[config.mk]
export PLATFORM = asap7
export DESIGN_NAME = key_press_classifier
export DESIGN_NICKNAME = d
export VERILOG_FILES = /design/src/rtl/key_press_classifier.sv
export SDC_FILE = /design/constraint.sdc
export NUM_CORES = 1
export LEC_CHECK = 0
export BUFFER_PORTS_ARGS = -buffer_cell BUFx2_ASAP7_75t_R
export CAP_MARGIN = 20
export CORE_MARGIN = 1
export CORE_UTILIZATION = 61
export CORNER = TC
export CTS_BUF_LIST = BUFx4_ASAP7_75t_R BUFx8_ASAP7_75t_R
export DETAILED_ROUTE_END_ITERATION = 10
export GPL_TIMING_DRIVEN = 0
export PLACE_DENSITY = 0.81
export SETUP_SLACK_MARGIN = 10.0
export SYNTH_ARGS = -nofsm -noshare
export SYNTH_HDL_FRONTEND = slang
export SYNTH_SLANG_ARGS = --single-unit
[constraint.sdc]
# times in ps, capacitances in fF
create_clock -name clock -period 410 [get_ports clock]
set_input_delay 82 -clock clock [delete_from_list [all_inputs] [get_ports clock]]
set_output_delay 82 -clock clock [all_outputs]
set_load 2 [all_outputs]
[src/rtl/key_press_classifier.sv]
// Push-button front end: synchronises and debounces an active-low key and
// classifies each press into short, long and auto-repeat single-cycle events.
module key_press_classifier #(
  parameter int DEBOUNCE_TICKS = 2,
  parameter int LONG_TICKS     = 100,
  parameter int REPEAT_TICKS   = 20,
  parameter int CNT_W          = 8
) (
  input  logic clock,
  input  logic reset,
  input  logic tick,
  input  logic key_in,
  output logic key_level,
  output logic short_pulse,
  output logic long_pulse,
  output logic repeat_pulse,
  output logic busy
);

  typedef enum logic [1:0] {
    IDLE,
    PRESSED,
    LONG_HELD
  } state_t;

  localparam logic [3:0]       DB_LAST   = 4'(DEBOUNCE_TICKS - 1);
  localparam logic [CNT_W-1:0] HOLD_LAST = CNT_W'(LONG_TICKS - 1);
  localparam logic [CNT_W-1:0] REP_LAST  = CNT_W'(REPEAT_TICKS - 1);

  logic             r_sync1;
  logic             r_sync2;
  logic [3:0]       r_db_cnt;
  logic             r_level;
  state_t           r_state;
  logic [CNT_W-1:0] r_hold_cnt;
  logic [CNT_W-1:0] r_rep_cnt;
  logic             r_short;
  logic             r_long;
  logic             r_repeat;

  logic w_sample_pressed;
  logic w_differs;
  logic w_db_done;
  logic w_press;
  logic w_release;

  // NOTE: the synchroniser resets to 1 so a key held through reset is seen as
  // a fresh press that must debounce, rather than being accepted instantly.
  always_ff @(posedge clock or negedge reset) begin
    if (!reset) begin
      r_sync1 <= 1'b1;
      r_sync2 <= 1'b1;
    end else begin
      r_sync1 <= key_in;
      r_sync2 <= r_sync1;
    end
  end

  assign w_sample_pressed = ~r_sync2;
  assign w_differs        = w_sample_pressed != r_level;
  assign w_db_done        = tick && w_differs && (r_db_cnt == DB_LAST);
  assign w_press          = w_db_done && !r_level;
  assign w_release        = w_db_done && r_level;

  always_ff @(posedge clock or negedge reset) begin
    if (!reset) begin
      r_db_cnt <= '0;
      r_level  <= 1'b0;
    end else if (tick) begin
      if (!w_differs) begin
        r_db_cnt <= '0;
      end else if (w_db_done) begin
        r_db_cnt <= '0;
        r_level  <= ~r_level;
      end else begin
        r_db_cnt <= r_db_cnt + 4'd1;
      end
    end
  end

  // The FSM reacts to the debounce decision in the same tick cycle, so a
  // release landing on a threshold tick can pre-empt the threshold event.
  always_ff @(posedge clock or negedge reset) begin
    if (!reset) begin
      r_state    <= IDLE;
      r_hold_cnt <= '0;
      r_rep_cnt  <= '0;
      r_short    <= 1'b0;
      r_long     <= 1'b0;
      r_repeat   <= 1'b0;
    end else begin
      // NOTE: pulses default low every cycle, which keeps them one clock wide.
      r_short  <= 1'b0;
      r_long   <= 1'b0;
      r_repeat <= 1'b0;
      case (r_state)
        IDLE: begin
          if (w_press) begin
            r_state    <= PRESSED;
            r_hold_cnt <= '0;
          end
        end
        PRESSED: begin
          if (w_release) begin
            r_short <= 1'b1;
            r_state <= IDLE;
          end else if (tick) begin
            if (r_hold_cnt == HOLD_LAST) begin
              r_long    <= 1'b1;
              r_state   <= LONG_HELD;
              r_rep_cnt <= '0;
            end else begin
              r_hold_cnt <= r_hold_cnt + 1'b1;
            end
          end
        end
        LONG_HELD: begin
          if (w_release) begin
            r_state <= IDLE;
          end else if (tick) begin
            if (r_rep_cnt == REP_LAST) begin
              r_repeat  <= 1'b1;
              r_rep_cnt <= '0;
            end else begin
              r_rep_cnt <= r_rep_cnt + 1'b1;
            end
          end
        end
        default: r_state <= IDLE;
      endcase
    end
  end

  assign key_level    = r_level;
  assign short_pulse  = r_short;
  assign long_pulse   = r_long;
  assign repeat_pulse = r_repeat;
  assign busy         = (r_state != IDLE);

endmodule

[asap7_excerpts/config.mk]
# From asap7/config.mk (excerpt)
# The design's config.mk overrides what is set with ?=.
export DONT_USE_CELLS          = *x1p*_ASAP7* *xp*_ASAP7*
export DONT_USE_CELLS          += SDF* ICG*
export MIN_ROUTING_LAYER       ?= M2
export MIN_CLK_ROUTING_LAYER   ?= M4
export MAX_ROUTING_LAYER       ?= M7
[asap7_excerpts/tech.lef]
# From asap7/lef/asap7_tech_1x_201209.lef (excerpt)
LAYER M1
  TYPE ROUTING ;
  DIRECTION VERTICAL ;
  PITCH 0.036 ;
  WIDTH 0.018 ;
END M1
LAYER M2
  TYPE ROUTING ;
  DIRECTION HORIZONTAL ;
  WIDTH 0.018 ;
  PITCH 0.045 0.036 ;
END M2
LAYER M3
  TYPE ROUTING ;
  DIRECTION VERTICAL ;
  PITCH 0.036 ;
  WIDTH 0.018 ;
END M3
LAYER M4
  TYPE ROUTING ;
  DIRECTION HORIZONTAL ;
  PITCH 0.048 ;
  WIDTH 0.024 ;
END M4
LAYER M5
  TYPE ROUTING ;
  DIRECTION VERTICAL ;
  PITCH 0.048 ;
  WIDTH 0.024 ;
END M5
LAYER M6
  TYPE ROUTING ;
  DIRECTION HORIZONTAL ;
  PITCH 0.064 ;
  WIDTH 0.032 ;
END M6
LAYER M7
  TYPE ROUTING ;
  DIRECTION VERTICAL ;
  PITCH 0.064 ;
  WIDTH 0.032 ;
  TYPE ROUTING ;
  DIRECTION VERTICAL ;
END M7
# From asap7/lef/asap7sc7p5t_28_R_1x_220121a.lef (excerpt)
SITE asap7sc7p5t
  CLASS CORE ;
  SIZE 0.054 BY 0.270 ;
END asap7sc7p5t
[asap7_excerpts/setRC.tcl]
# From asap7/setRC.tcl (excerpt)
# kohm/um and fF/um, for estimates until the routed wires are extracted.
set_layer_rc -layer M2 -resistance 4.62311E-02 -capacitance 1.84542E-01
set_layer_rc -layer M3 -resistance 3.63251E-02 -capacitance 1.53955E-01
set_layer_rc -layer M4 -resistance 2.03083E-02 -capacitance 1.89434E-01
set_layer_rc -layer M5 -resistance 1.93005E-02 -capacitance 1.71593E-01
set_layer_rc -layer M6 -resistance 1.18619E-02 -capacitance 1.76146E-01
set_layer_rc -layer M7 -resistance 1.25311E-02 -capacitance 1.47030E-01
set_wire_rc -signal -resistance 3.23151E-02 -capacitance 1.73323E-01
set_wire_rc -clock -resistance 5.13971E-02 -capacitance 1.44549E-01
[asap7_excerpts/cells.lib]
/* An excerpt, not the whole library; the values are those that the flow read. Cells: for some kinds
   of gate, the type with the most instances after synthesis of run 1. Some cells of the worst setup
   path after synthesis of run 1 are included. Some of that path's arcs have their delay table, with
   only the index points near the path's slews and loads. Where several tables fit an arc's edges,
   the slowest sets its delay; tables that set no delay on this path are left out. Units and nominal
   conditions, the same in each file, are given once. Everything else is left out. */
/* asap7/lib/NLDM/asap7sc7p5t_AO_RVT_TT_nldm_211120.lib.gz */
library (asap7sc7p5t_AO_RVT_TT_nldm_211120) {
  delay_model : table_lookup;
  capacitive_load_unit (1,ff);
  leakage_power_unit : "1pW";
  time_unit : "1ps";
  voltage_unit : "1V";
  nom_temperature : 25;
  nom_voltage : 0.7;
  operating_conditions (PVT_0P7V_25C) {
    process : 1;
    temperature : 25;
    voltage : 0.7;
  }
  lu_table_template (delay_template_7x7_x1) {
    variable_1 : input_net_transition;
    variable_2 : total_output_net_capacitance;
  }
  cell (AO32x2_ASAP7_75t_R) {
    area : 0.13122;
    pin (Y) {
      direction : output;
      function : "(A1 * A2 * A3) + (B1 * B2)";
      timing () {
        related_pin : "B1";
        timing_sense : positive_unate;
        timing_type : combinational;
        when : "(A1 * A2 * !A3 * B2)";
        cell_rise (delay_template_7x7_x1) {
          index_1 ("20, 40, 80");
          index_2 ("1.44, 2.88");
          values ( \
            "32.9062, 37.3414", \
            "39.1005, 43.525", \
            "48.8237, 53.4369" \
          );
        }
      }
    }
    pin (A1) {
      direction : input;
      capacitance : 0.508399;
    }
    pin (A2) {
      direction : input;
      capacitance : 0.416656;
    }
    pin (A3) {
      direction : input;
      capacitance : 0.463995;
    }
    pin (B1) {
      direction : input;
      capacitance : 0.444464;
    }
    pin (B2) {
      direction : input;
      capacitance : 0.401344;
    }
  }
}
/* asap7/lib/NLDM/asap7sc7p5t_INVBUF_RVT_TT_nldm_220122.lib.gz */
library (asap7sc7p5t_INVBUF_RVT_TT_nldm_211120) {
  lu_table_template (delay_template_7x7_x1) {
    variable_1 : input_net_transition;
    variable_2 : total_output_net_capacitance;
  }
  cell (BUFx6f_ASAP7_75t_R) {
    area : 0.1458;
    pin (Y) {
      direction : output;
      function : "A";
      timing () {
        related_pin : "A";
        timing_sense : positive_unate;
        timing_type : combinational;
        cell_fall (delay_template_7x7_x1) {
          index_1 ("5, 10");
          index_2 ("5.76, 11.52, 23.04");
          values ( \
            "18.1043, 21.8641, 28.5753", \
            "19.9362, 23.7036, 30.4251" \
          );
        }
      }
    }
    pin (A) {
      direction : input;
      capacitance : 1.20287;
    }
  }
  cell (INVx1_ASAP7_75t_R) {
    area : 0.04374;
    leakage_power () {
      value : 51.1588;
    }
    pin (Y) {
      direction : output;
      function : "!A";
    }
    pin (A) {
      direction : input;
      capacitance : 0.619928;
    }
  }
  cell (INVx3_ASAP7_75t_R) {
    area : 0.0729;
    pin (Y) {
      direction : output;
      function : "!A";
      timing () {
        related_pin : "A";
        timing_sense : negative_unate;
        timing_type : combinational;
        cell_fall (delay_template_7x7_x1) {
          index_1 ("20, 40, 80");
          index_2 ("1.44, 2.88, 5.76");
          values ( \
            "8.38607, 10.9878, 14.9703", \
            "10.9016, 14.5221, 19.9901", \
            "14.0775, 19.1248, 26.7309" \
          );
        }
      }
    }
    pin (A) {
      direction : input;
      capacitance : 1.76686;
    }
  }
}
/* asap7/lib/NLDM/asap7sc7p5t_SEQ_RVT_TT_nldm_220123.lib */
library (asap7sc7p5t_SEQ_RVT_TT_nldm_220123) {
  lu_table_template (delay_template_7x7) {
    variable_1 : input_net_transition;
    variable_2 : total_output_net_capacitance;
  }
  cell (DFFASRHQNx1_ASAP7_75t_R) {
    area : 0.37908;
    leakage_power () {
      value : 288.555;
    }
    pin (QN) {
      direction : output;
      function : "IQN";
      timing () {
        related_pin : "CLK";
        timing_sense : non_unate;
        timing_type : rising_edge;
        cell_rise (delay_template_7x7) {
          index_1 ("5, 10");
          index_2 ("2.88, 5.76");
          values ( \
            "65.0016, 79.1087", \
            "66.7304, 80.8384" \
          );
        }
      }
    }
    pin (CLK) {
      direction : input;
      capacitance : 0.462899;
    }
    pin (D) {
      direction : input;
      capacitance : 0.561679;
    }
    pin (RESETN) {
      direction : input;
      capacitance : 0.73979;
    }
    pin (SETN) {
      direction : input;
      capacitance : 1.07945;
    }
    ff (IQN,IQNN) {
      clear : "!SETN";
      clocked_on : "CLK";
      next_state : "!D";
      preset : "!RESETN";
    }
  }
}
/* asap7/lib/NLDM/asap7sc7p5t_SIMPLE_RVT_TT_nldm_211120.lib.gz */
library (asap7sc7p5t_SIMPLE_RVT_TT_nldm_211120) {
  lu_table_template (delay_template_7x7_x1) {
    variable_1 : input_net_transition;
    variable_2 : total_output_net_capacitance;
  }
  cell (AND3x1_ASAP7_75t_R) {
    area : 0.08748;
    leakage_power () {
      value : 100.76;
    }
    pin (Y) {
      direction : output;
      function : "(A * B * C)";
    }
    pin (A) {
      direction : input;
      capacitance : 0.589755;
    }
    pin (B) {
      direction : input;
      capacitance : 0.553015;
    }
    pin (C) {
      direction : input;
      capacitance : 0.55229;
    }
  }
  cell (AND3x2_ASAP7_75t_R) {
    area : 0.10206;
    pin (Y) {
      direction : output;
      function : "(A * B * C)";
      timing () {
        related_pin : "B";
        timing_sense : positive_unate;
        timing_type : combinational;
        cell_fall (delay_template_7x7_x1) {
          index_1 ("20, 40");
          index_2 ("1.44, 2.88");
          values ( \
            "22.4304, 25.3431", \
            "28.5514, 31.5781" \
          );
        }
      }
    }
    pin (A) {
      direction : input;
      capacitance : 0.590458;
    }
    pin (B) {
      direction : input;
      capacitance : 0.550805;
    }
    pin (C) {
      direction : input;
      capacitance : 0.584114;
    }
  }
  cell (OR5x2_ASAP7_75t_R) {
    area : 0.13122;
    pin (Y) {
      direction : output;
      function : "(A) + (B) + (C) + (D) + (E)";
      timing () {
        related_pin : "D";
        timing_sense : positive_unate;
        timing_type : combinational;
        cell_fall (delay_template_7x7_x1) {
          index_1 ("10, 20");
          index_2 ("2.88, 5.76, 11.52");
          values ( \
            "61.313, 69.4385, 82.3969", \
            "63.3623, 71.4541, 84.4199" \
          );
        }
      }
    }
    pin (A) {
      direction : input;
      capacitance : 0.517105;
    }
    pin (B) {
      direction : input;
      capacitance : 0.469478;
    }
    pin (C) {
      direction : input;
      capacitance : 0.467634;
    }
    pin (D) {
      direction : input;
      capacitance : 0.469152;
    }
    pin (E) {
      direction : input;
      capacitance : 0.506193;
    }
  }
}
== Cells and area after synthesis of run 1, for the excerpt's cell types ==
{| class="wikitable"
|+ Instances and area
! cell !! count !! area of all instances (um^2)
|-
| DFFASRHQNx1 || 28 || 10.614
|-
| INVx1 || 27 || 1.181
|-
| AND3x1 || 16 || 1.400
|-
| BUFx6f || 3 || 0.437
|-
| AND3x2 || 2 || 0.204
|-
| INVx3 || 2 || 0.146
|-
| AO32x2 || 1 || 0.131
|-
| OR5x2 || 1 || 0.131
|-
| other types (25) || 91 || 9.798
|-
| all cells || 171 || 24.042
|}

== Worst setup path after synthesis of run 1, arc by arc ==
Ideal clock, no wire load.

* Path type: reg2reg
* Launch clock arrival: 0.0 ps

{| class="wikitable"
|+ Arcs
! cell !! pins !! transitions !! input transition (ps) !! fanout !! load capacitance (fF) !! cell delay (ps) !! arrival at the output (ps)
|-
| DFFASRHQNx1 || CLK->QN || rise->rise || 0.0 || 7 || 4.93 || 73.3 || 73.3
|-
| INVx3 || A->Y || rise->fall || 56.4 || 4 || 1.95 || 13.7 || 87.0
|-
| OR5x2 || D->Y || fall->fall || 15.6 || 5 || 3.45 || 64.1 || 151.1
|-
| AND3x2 || B->Y || fall->fall || 27.7 || 1 || 1.20 || 24.3 || 175.4
|-
| BUFx6f || A->Y || fall->fall || 8.6 || 10 || 6.64 || 20.0 || 195.4
|-
| NOR2x2 || A->Y || fall->rise || 12.2 || 7 || 4.66 || 18.0 || 213.4
|-
| AO32x2 || B1->Y || rise->rise || 24.9 || 1 || 0.56 || 31.7 || 245.1
|}

* Arrival time: 245.1 ps
* Data required time: 389.1 ps
* Path slack: 144.0 ps

==> reports/metrics.cfg, run 1 <==
[status]
outcome=finished clean

[synthesis]
synthFlopType=DFFASRHQNx1
synthArstFlopShare=1.000
yosys.cell_types.count=33
synthCells=171
ys_warn_count=1
synth.cell_area_um2=24.04
yosysSeqAreaShare=0.4415
ys_seq_elements=28
synth.avg_cell_area_um2=0.1406

[timing]
fin_crit_ps=297.6
fmax_ghz=3.360
fin_ws_ps=112.4
setup_tns_ps=0
worst_pin_slew_ps=122.5
setup_violations=0
relSlewSlack=0.6170
hold_viol=0
fin_skew_ps=4.149
fin_crit_sh=0.7259
drv_slew=0
rsz0062_at_grt=no

[pwr]
leakage_nw=19.47
total_power_mw=0.2479
ir_drop_mv=2.851
pwr-share-comb=0.418
seqPwrFrac=0.425
power_frac_clock=0.157
p_int_mw=0.1445
swShare=0.4170
p_sw_mw=0.1034
power.density_mw_per_mm2=9050

[setup_path]
slowest_stage=DFFASRHQNx1
cpPeakStageDelay_ps=81
critPathTopFamily=compound AO/OA/AOI/OAI gates
cp_num_buf_inv=1
cp_cell_sequence=INVx1 > AND5x1 > AOI22x1 > OAI21x1 > AO221x2
crit_path_max_fanout=8
cp-start-kind=flip-flop
worstSetupPathType=flip-flop to flip-flop
cp-end-kind=flip-flop
worstPathArrival_ps=338
worstPathRequired_ps=450

[clocking]
post-cts-setup-buffers=0
clock_latency_ps=56
h-tree-depth=1
cts_hold_buf=0
clock_path_buffers=2
cts-root-buf=BUFx4
post_cts_resized=0
cts_tree=built
cts.sinks=28
numCtsBuffers=3
clk_pin_slew_ps=30

[floorplanning]
io_pins=9
num_rows=22
core-area_um2=36.89
die_area_um2=68.53
initial_utilization=0.6518
die_h_um=8.278
die_x_um=8.278

[detailed_routing]
wl_m4_um=40
drc=0
first_pass_iters=3
vias_per_cell=6.953
ant_nets=0
drt-wirelength-per-cell_um=1.632
wl_m2_um=145
drt_iter0_drc=27
wl_m3_um=220
vias=1759
wl_um=413

[global_route]
grt_pass1_wl_um=694
grt_max_degree=29
grt_overflow=0
grt_pass1_vias=1623
groute.usage.overall=0.07815

[layout]
nets=214
drive_gt1_frac=0.2727
layout_common_cells=DFFASRHQNx1 (28), TIEHIx1 (28), INVx1 (27)
antenna_cells=0
area_delta_synth_final_pct=13.95

[placed_design]
place_ws_ps=117.3
place_congestion=0.4907
hpwl_um=317.2
io_buffers=7

[run]
drv_cap=0

[min_path]
worstHoldPathType=input pin to flip-flop

==> final cells by class <==
type                    count  area (um2)
plain buffers               4      0.5249
clock buffers               3      0.3062
clock inverters             1     0.07290
fillers                   177       9.492
inverters                  31       1.443
multi-input cells         107       11.42
flip-flops and latches     28       10.61
well taps                  44       1.283
tie cells                  28       1.225
repair buffers              7      0.5103
==> worst paths after layout <==
path | from | end | slack, ps | cells past startpoint
worst max-delay path | r_db_cnt[0] | r_hold_cnt[5] | 112 | 5
worst min-delay path | key_in | r_sync1 | 22 | 1
worst max register to register | r_db_cnt[0] | r_hold_cnt[5] | 112 | 5
worst min register to register | r_sync1 | r_sync2 | 50 | 1
max in group asynchronous | reset | r_sync1 | 310 | 1
min in group asynchronous | reset | r_rep_cnt[2] | 43 | 1
==> per-stage QoR <==
stage          cell area, um2  std cells  hold slack [ps]  utilization
3_5_place_dp            27.02        249            54.52       0.7324
4_1_cts                 27.40        253            23.00       0.7427
3_3_place_gp            27.02        249            48.52       0.7324
2_1_floorplan           25.22        198            46.63            -
6_report                27.40        253            22.11       0.7427
5_1_grt                 27.40        253            21.16       0.7427
==> metal layers <==
metal  GRT usage  vias up  share of wire
M5       0.02062        0          0.017
M3        0.1709      127           0.53
M2        0.1685      967           0.35
M6             0        0              0
M1             -      658              -
M4       0.01720        7          0.097
M7             0        -              0
==> power groups by stage <==
stage               sequential (mW)  combinational (mW)  clock [mW]
floorplan                     0.103              0.0890           0
global placement              0.106               0.101           0
detailed placement            0.107               0.103           0
CTS                           0.105               0.103      0.0396
global route                  0.107               0.108      0.0412
finish                        0.105               0.104      0.0390
==> flip-flops by register name, indices dropped and copies added, names as in the netlist, 2 cells and up <==
register,count
r_db_cnt,4
r_hold_cnt,8
r_state,2
r_rep_cnt,8
==> cells by family (layout without fill, tap and decap cells) <==
kind of cell / Yosys count / after routing / share of synthesized area
AOI/OAI and AO/OA: 42 / 42 / 0.2159
xor gates and xnor gates: 1 / 1 / 0.006671
buffers and inverters: 35 / 46 / 0.08187
DFF: 28 / 28 / 0.4415
other: 1 / 28 / 0.001819
and+or+nand+nor: 64 / 64 / 0.2523
==> synth_stat cells, types with 2 or more instances <==
library cell	count	area (um2)
AO22x1	2	0.2624
OR4x1	2	0.2041
AND4x1	5	0.5103
AO211x2	3	0.6998
NOR2x1	7	0.6124
NAND2x1	4	0.3499
AND2x2	10	0.8748
BUFx6f	3	0.4374
DFFASRHQNx1	28	10.61
OR2x2	3	0.2624
AND5x1	7	0.8165
AO221x2	6	0.9623
AND3x1	16	1.400
OA21x2	5	0.5103
AND3x2	2	0.2041
INVx1	27	1.181
INVx3	2	0.1458
AO21x1	13	1.137
OAI21x1	4	0.4666
INVx2	2	0.1166
OA211x2	4	0.4666
OR3x1	5	0.4374
(Power assumes the default switching activity.)
==> run 2: changes to the inputs <==
clock period = 290 ps   (was 410 ps; I/O delays follow)
==> run 2 against run 1 <==
Sequential power rose by 37%. Non-clock buffer count grew 15. Global-route usage increased by 0.14 points. Final cell count is 5.9% higher. Via count increased by 2.4%. Clock power is 42% higher. Critical path depth stayed put. Largest cell class unchanged. Highest routed layer unchanged. Sequential share of layout area down 1.7 points. Critical path type unchanged. Combinational power increased by 67%. Clock skew is 0.43 ps lower.
==> reports/metrics.cfg, run 2 (synthesized netlist as in run 1, its figures left out) <==
[status]
outcome=finished clean

[placed_design]
hpwl_um=317.2  ; unchanged
io_buffers=7  ; unchanged
place_area_um2=27.02  ; unchanged
place_congestion=0.4907  ; unchanged

[layout]
design_area_um2=28.68  ; +4.7%
area_delta_synth_final_pct=19.29
reg_top3=r_hold_cnt x8, r_rep_cnt x8, r_db_cnt x4
drive_gt1_frac=0.3214  ; +0.04870
nets=229  ; +7.0%
fillers=170  ; -4.0%
utilization=0.7775  ; +0.03478
antenna_cells=0  ; unchanged
layout_common_cells=DFFASRHQNx1 (28), TIEHIx1 (28), INVx1 (27)

[pwr]
ir_drop_mv=4.149  ; +46%
total_power_mw=0.3736  ; +51%
leakage_nw=21.86  ; +12%
power.density_mw_per_mm2=13030  ; +44%

[global_route]
grt_overflow=0  ; unchanged
grt_max_degree=29  ; unchanged
grt_pass1_vias=1646  ; +1.4%
groute.usage.overall=0.07955  ; +0.001407
grt_pass1_wl_um=708  ; +2.0%

[setup_path]
cp-end-kind=flip-flop
timing.rr.end=r_hold_cnt[5]
worstPathRequired_ps=330  ; -120 ps
cp-start-kind=flip-flop
cp-startpoint=r_db_cnt[2]
worstSetupPathType=flip-flop to flip-flop
cpPeakStageDelay_ps=74  ; -7 ps
slowest_stage=DFFASRHQNx1
worstSetupEndpoint=r_hold_cnt[5]
reg2regPathDepth=5  ; unchanged
cp_cell_sequence=AND2x2 > AND5x1 > AOI22x1 > OAI21x1 > AO221x2
regToRegStartpoint=r_db_cnt[2]
worstPathArrival_ps=317  ; -21 ps
reg2reg_setup_slack_ps=13  ; -99 ps
crit_path_max_fanout=8  ; unchanged

[detailed_routing]
wl_m2_um=152  ; +4.8%
drc=0  ; unchanged
drt_iter0_drc=24  ; -11%
wl_m3_um=237  ; +7.7%
top_layer_used=M5
ant_nets=0  ; unchanged
vias_per_cell=6.724  ; -3.3%
wl_m4_um=40  ; unchanged
drt-wirelength-per-cell_um=1.631  ; -0.11%
wl_um=437  ; +5.8%
vias=1802  ; +2.4%
first_pass_iters=4  ; +1

[timing]
fin_skew_ps=3.722  ; -0.4273 ps
hold_viol=0  ; unchanged
setup_violations=0  ; unchanged
fmax_ghz=3.610  ; +7.5%
relSlewSlack=0.6119  ; -0.005161
fin_crit_sh=0.9551  ; +0.2292
rsz0062_at_grt=yes
worst_pin_slew_ps=124.2  ; +1.652 ps
drv_slew=0  ; unchanged
fin_crit_ps=277.0  ; -20.64 ps

[clocking]
clock_path_buffers=2  ; unchanged
numCtsBuffers=3  ; unchanged
clock_latency_ps=56  ; about the same
cts-root-buf=BUFx4
clk_pin_slew_ps=30  ; about the same
h-tree-depth=1  ; unchanged
post_cts_resized=0  ; unchanged
cts.sinks=28  ; unchanged
cts_tree=built

[floorplanning]
die_area_um2=68.53  ; unchanged
core-area_um2=36.89  ; unchanged
num_rows=22  ; unchanged
io_pins=9  ; unchanged
initial_utilization=0.6518  ; unchanged
die_h_um=8.278  ; unchanged
die_x_um=8.278  ; unchanged

[min_path]
worstHoldPathType=input pin to flip-flop

[run]
drv_cap=0  ; unchanged

-- run 2: area by class of cell --
type,instances,area (um2),share of cell area
plain buffers,4,0.5249,0.01830
clock buffers,3,0.3062,0.01068
clock inverters,1,0.07290,0.002542
inverters,31,1.443,0.05033
multi-input cells,107,11.42,0.3981
flip-flops and latches,28,10.61,0.3701
well taps,44,1.283,0.04474
tie cells,28,1.225,0.04270
repair buffers,22,1.793,0.06253
-- run 2: what timing repair did --
item,CTS,global route
pin swaps,0,7
hold buffers,1,0
cloned,0,1
endpoints found under the setup margin,9,12
hold endpoints to repair,1,0
setup buffers,4,9
-- run 2: routing by layer --
layer | vias up | GRT usage
M5 | 0 | 0.02062
M6 | 0 | 0
M4 | 7 | 0.01658
M7 | - | 0
M3 | 114 | 0.1737
M1 | 688 | -
M2 | 993 | 0.1730
-- run 2: through the flow --
step	hold WS (ps)	setup slack, ps	cells	setup TNS (ps)
floorplan	31.33	23.98	198	0
global placement	48.52	4.107	249	0
detailed placement	54.52	-2.742	249	-4.762
CTS	15.72	10.25	258	0
global route	14.41	7.408	268	0
finish	15.78	13.03	268	0
-- run 2: how the worst min path moves through the flow --
stage / slack, ps / cells past startpoint / startpoint / end
2_1_floorplan: 31 / 0 / reset / r_sync1
3_3_place_gp: 49 / 1 / r_sync1 / r_sync2
6_report: 16 / 2 / key_in / r_sync1
4_1_cts: 16 / 2 / key_in / r_sync1
5_1_grt: 14 / 2 / key_in / r_sync1
3_5_place_dp: 55 / 1 / r_sync1 / r_sync2
-- run 2: critical path: cells and delay by family, from the launching register on --
family          cells  cell delay [ps]
compound gates      3              106
flops               1               74
simple gates        2               79
-- run 2: report_power, final --
part           switching, mW  leakage [nW]  total, mW  internal, mW
combinational         0.0874          17.1      0.174        0.0864
clock                 0.0350         0.435     0.0554        0.0204
sequential            0.0294          4.31      0.144         0.115
==> run 3: changes to the inputs <==
CORE_UTILIZATION = 24   (was 61)
PLACE_DENSITY = unset   (was 0.81)
==> run 3 against run 2 <==
Wire length fell by 4.8%. Final cell count rose by 8.6%. Die area rose by 110%. Clock power fell by 8.7%. Utilization fell by 48 points. Design area rose by 1.8%. Non-clock buffer count fell by 4. Worst setup slack improved by 6.8 ps. Register-to-register slack improved by 7 ps. Largest cell class unchanged. Highest routed layer unchanged.
==> reports/metrics.cfg, run 3 (synthesized netlist as in run 1, its figures left out) <==
[status]
outcome=finished clean

[global_route]
grt_overflow=0  ; unchanged
grt_max_degree=29  ; unchanged
groute.usage.overall=0.03564  ; -0.04391
grt_pass1_wl_um=699  ; -1.3%
grt_pass1_vias=1552  ; -5.7%

[detailed_routing]
wl_um=416  ; -4.8%
drt_iter0_drc=39  ; +63%
drc=0  ; unchanged
wl_m4_um=27  ; -33%
vias=1723  ; -4.4%
drt-wirelength-per-cell_um=1.430  ; -12%
wl_m2_um=191  ; +26%
wl_m3_um=194  ; -18%
first_pass_iters=4  ; unchanged
vias_per_cell=5.921  ; -12%
ant_nets=0  ; unchanged

[timing]
fin_crit_sh=0.9317  ; -0.02343
drv_slew=0  ; unchanged
setup_violations=0  ; unchanged
fmax_ghz=3.701  ; +2.5%
hold_viol=0  ; unchanged
fin_crit_ps=270.2  ; -6.794 ps
fin_ws_ps=19.82  ; +6.794 ps
relSlewSlack=0.6046  ; -0.007286
worst_pin_slew_ps=126.5  ; +2.332 ps
rsz0062_at_grt=no
hold_ws_ps=17.13  ; +1.352 ps
fin_skew_ps=3.433  ; -0.2883 ps

[placed_design]
placed_cells=277  ; +11%
place_congestion=0.4893  ; -0.29%
io_buffers=7  ; unchanged
hpwl_um=297.8  ; -6.1%
place_ws_ps=-2.293  ; +0.4499 ps

[layout]
antenna_cells=0  ; unchanged
drive_gt1_frac=0.3059  ; -0.01549
reg_top3=r_hold_cnt x8, r_rep_cnt x8, r_db_cnt x4
nets=225  ; -1.7%
utilization=0.3024  ; -0.4751
area_delta_synth_final_pct=21.47
layout_common_cells=DFFASRHQNx1 (28), TIEHIx1 (28), INVx1 (27)
ff_latch_area_um2=10.61  ; unchanged
stdcell_count=291  ; +8.6%
multi_input_area_um2=11.42  ; unchanged
fillers=440  ; +160%

[min_path]
min_path_cells=2  ; unchanged
holdCritStartpoint=key_in
hold_end=r_sync1
worstHoldPathType=input pin to flip-flop

[pwr]
total_power_mw=0.3662  ; -2.0%
ir_drop_mv=2.949  ; -29%
leakage_nw=21.40  ; -2.1%
power.density_mw_per_mm2=12540  ; -3.7%

[floorplanning]
die_area_um2=144.2  ; +110%
io_pins=9  ; unchanged
initial_utilization=0.2489  ; -0.4028
die_h_um=12.01  ; +45%
die_x_um=12.01  ; +45%
num_rows=36  ; +64%
core-area_um2=96.58  ; +160%

[clocking]
h-tree-depth=1  ; unchanged
numCtsBuffers=3  ; unchanged
clock_path_buffers=2  ; unchanged
post_cts_resized=0  ; unchanged
cts_tree=built
cts.sinks=28  ; unchanged
cts-root-buf=BUFx4
clock_latency_ps=55  ; about the same
clk_pin_slew_ps=27  ; -3 ps

[setup_path]
regToRegStartpoint=r_db_cnt[0]
cpPeakStageDelay_ps=65  ; -10 ps
worstPathRequired_ps=328  ; about the same
crit_path_max_fanout=10  ; +2
slowest_stage=DFFASRHQNx1
reg2reg_setup_slack_ps=20  ; +7 ps
cp-end-kind=flip-flop
timing.rr.end=r_rep_cnt[3]
worstSetupPathType=flip-flop to flip-flop
reg2regPathDepth=6  ; +1
worstPathArrival_ps=308  ; -8 ps
cp-start-kind=flip-flop
cp_cell_sequence=BUFx3 > OR5x2 > AND3x2 > BUFx6f > NOR2x2 > AO32x2

[run]
drv_cap=0  ; unchanged

-- run 3: cell count changes in the layout (fill, tap and decap cells not counted), sizes merged --
| cell | previous run | this run |
|---|---|---|
| INV | 32 | 31 |
| BUF | 29 | 25 |
-- run 3: how the worst max path moves through the flow --
stage / startpoint / to / depth (start not counted)
2_1_floorplan: r_db_cnt[1] / r_rep_cnt[3] / 6
3_3_place_gp: r_db_cnt[0] / r_hold_cnt[5] / 5
3_5_place_dp: r_db_cnt[0] / r_hold_cnt[5] / 5
4_1_cts: r_db_cnt[2] / r_rep_cnt[3] / 6
5_1_grt: r_hold_cnt[1] / r_hold_cnt[7] / 5
6_report: r_db_cnt[0] / r_rep_cnt[3] / 6
-- run 3: layer usage --
metal / track usage / share of wire / vias up
M3: 0.06640 / 0.47 / 69
M5: 0.004209 / 0.0048 / 0
M1: - / - / 679
M4: 0.01493 / 0.065 / 2
M2: 0.08894 / 0.46 / 973
M7: 0 / 0 / -
M6: 0 / 0 / 0
-- run 3: critical path: cells and delay by family, from the launching register on --
kind | cells | cell delay (ps)
buffers and inverters | 2 | 46
and+or+nand+nor | 3 | 108
AOI/OAI and AO/OA | 1 | 34
DFF | 1 | 65
-- run 3: cell type report --
type | instances | area share
Clock buffer | 3 | 0.01048
Tap cell | 72 | 0.07189
Timing Repair Buffer | 18 | 0.05392
Sequential cell | 28 | 0.3635
Tie cell | 28 | 0.04194
Inverter | 31 | 0.04943
Multi-Input combinational cell | 107 | 0.3909
Buffer | 4 | 0.01797
-- run 3: metrics by stage --
stage | TNS [ps] | area [um2]
6_report | 0 | 29.20
5_1_grt | 0 | 29.20
3_3_place_gp | -3.525 | 27.83
3_5_place_dp | -4.790 | 27.83
4_1_cts | 0 | 28.62
2_1_floorplan | 0 | 25.22
-- run 3: timing repair --
action                                  CTS  global route
hold buffers                              1             0
endpoints found under the setup margin    9            10
hold endpoints to repair                  1             0
setup buffers                             4             6
pin swaps                                 3             2
gates cloned                              0             0
-- run 3: where the power goes --
group          leakage (nW)  internal, mW  switching [mW]
combinational          16.7        0.0861          0.0899
clock                 0.358        0.0190          0.0316
sequential             4.31         0.115          0.0246
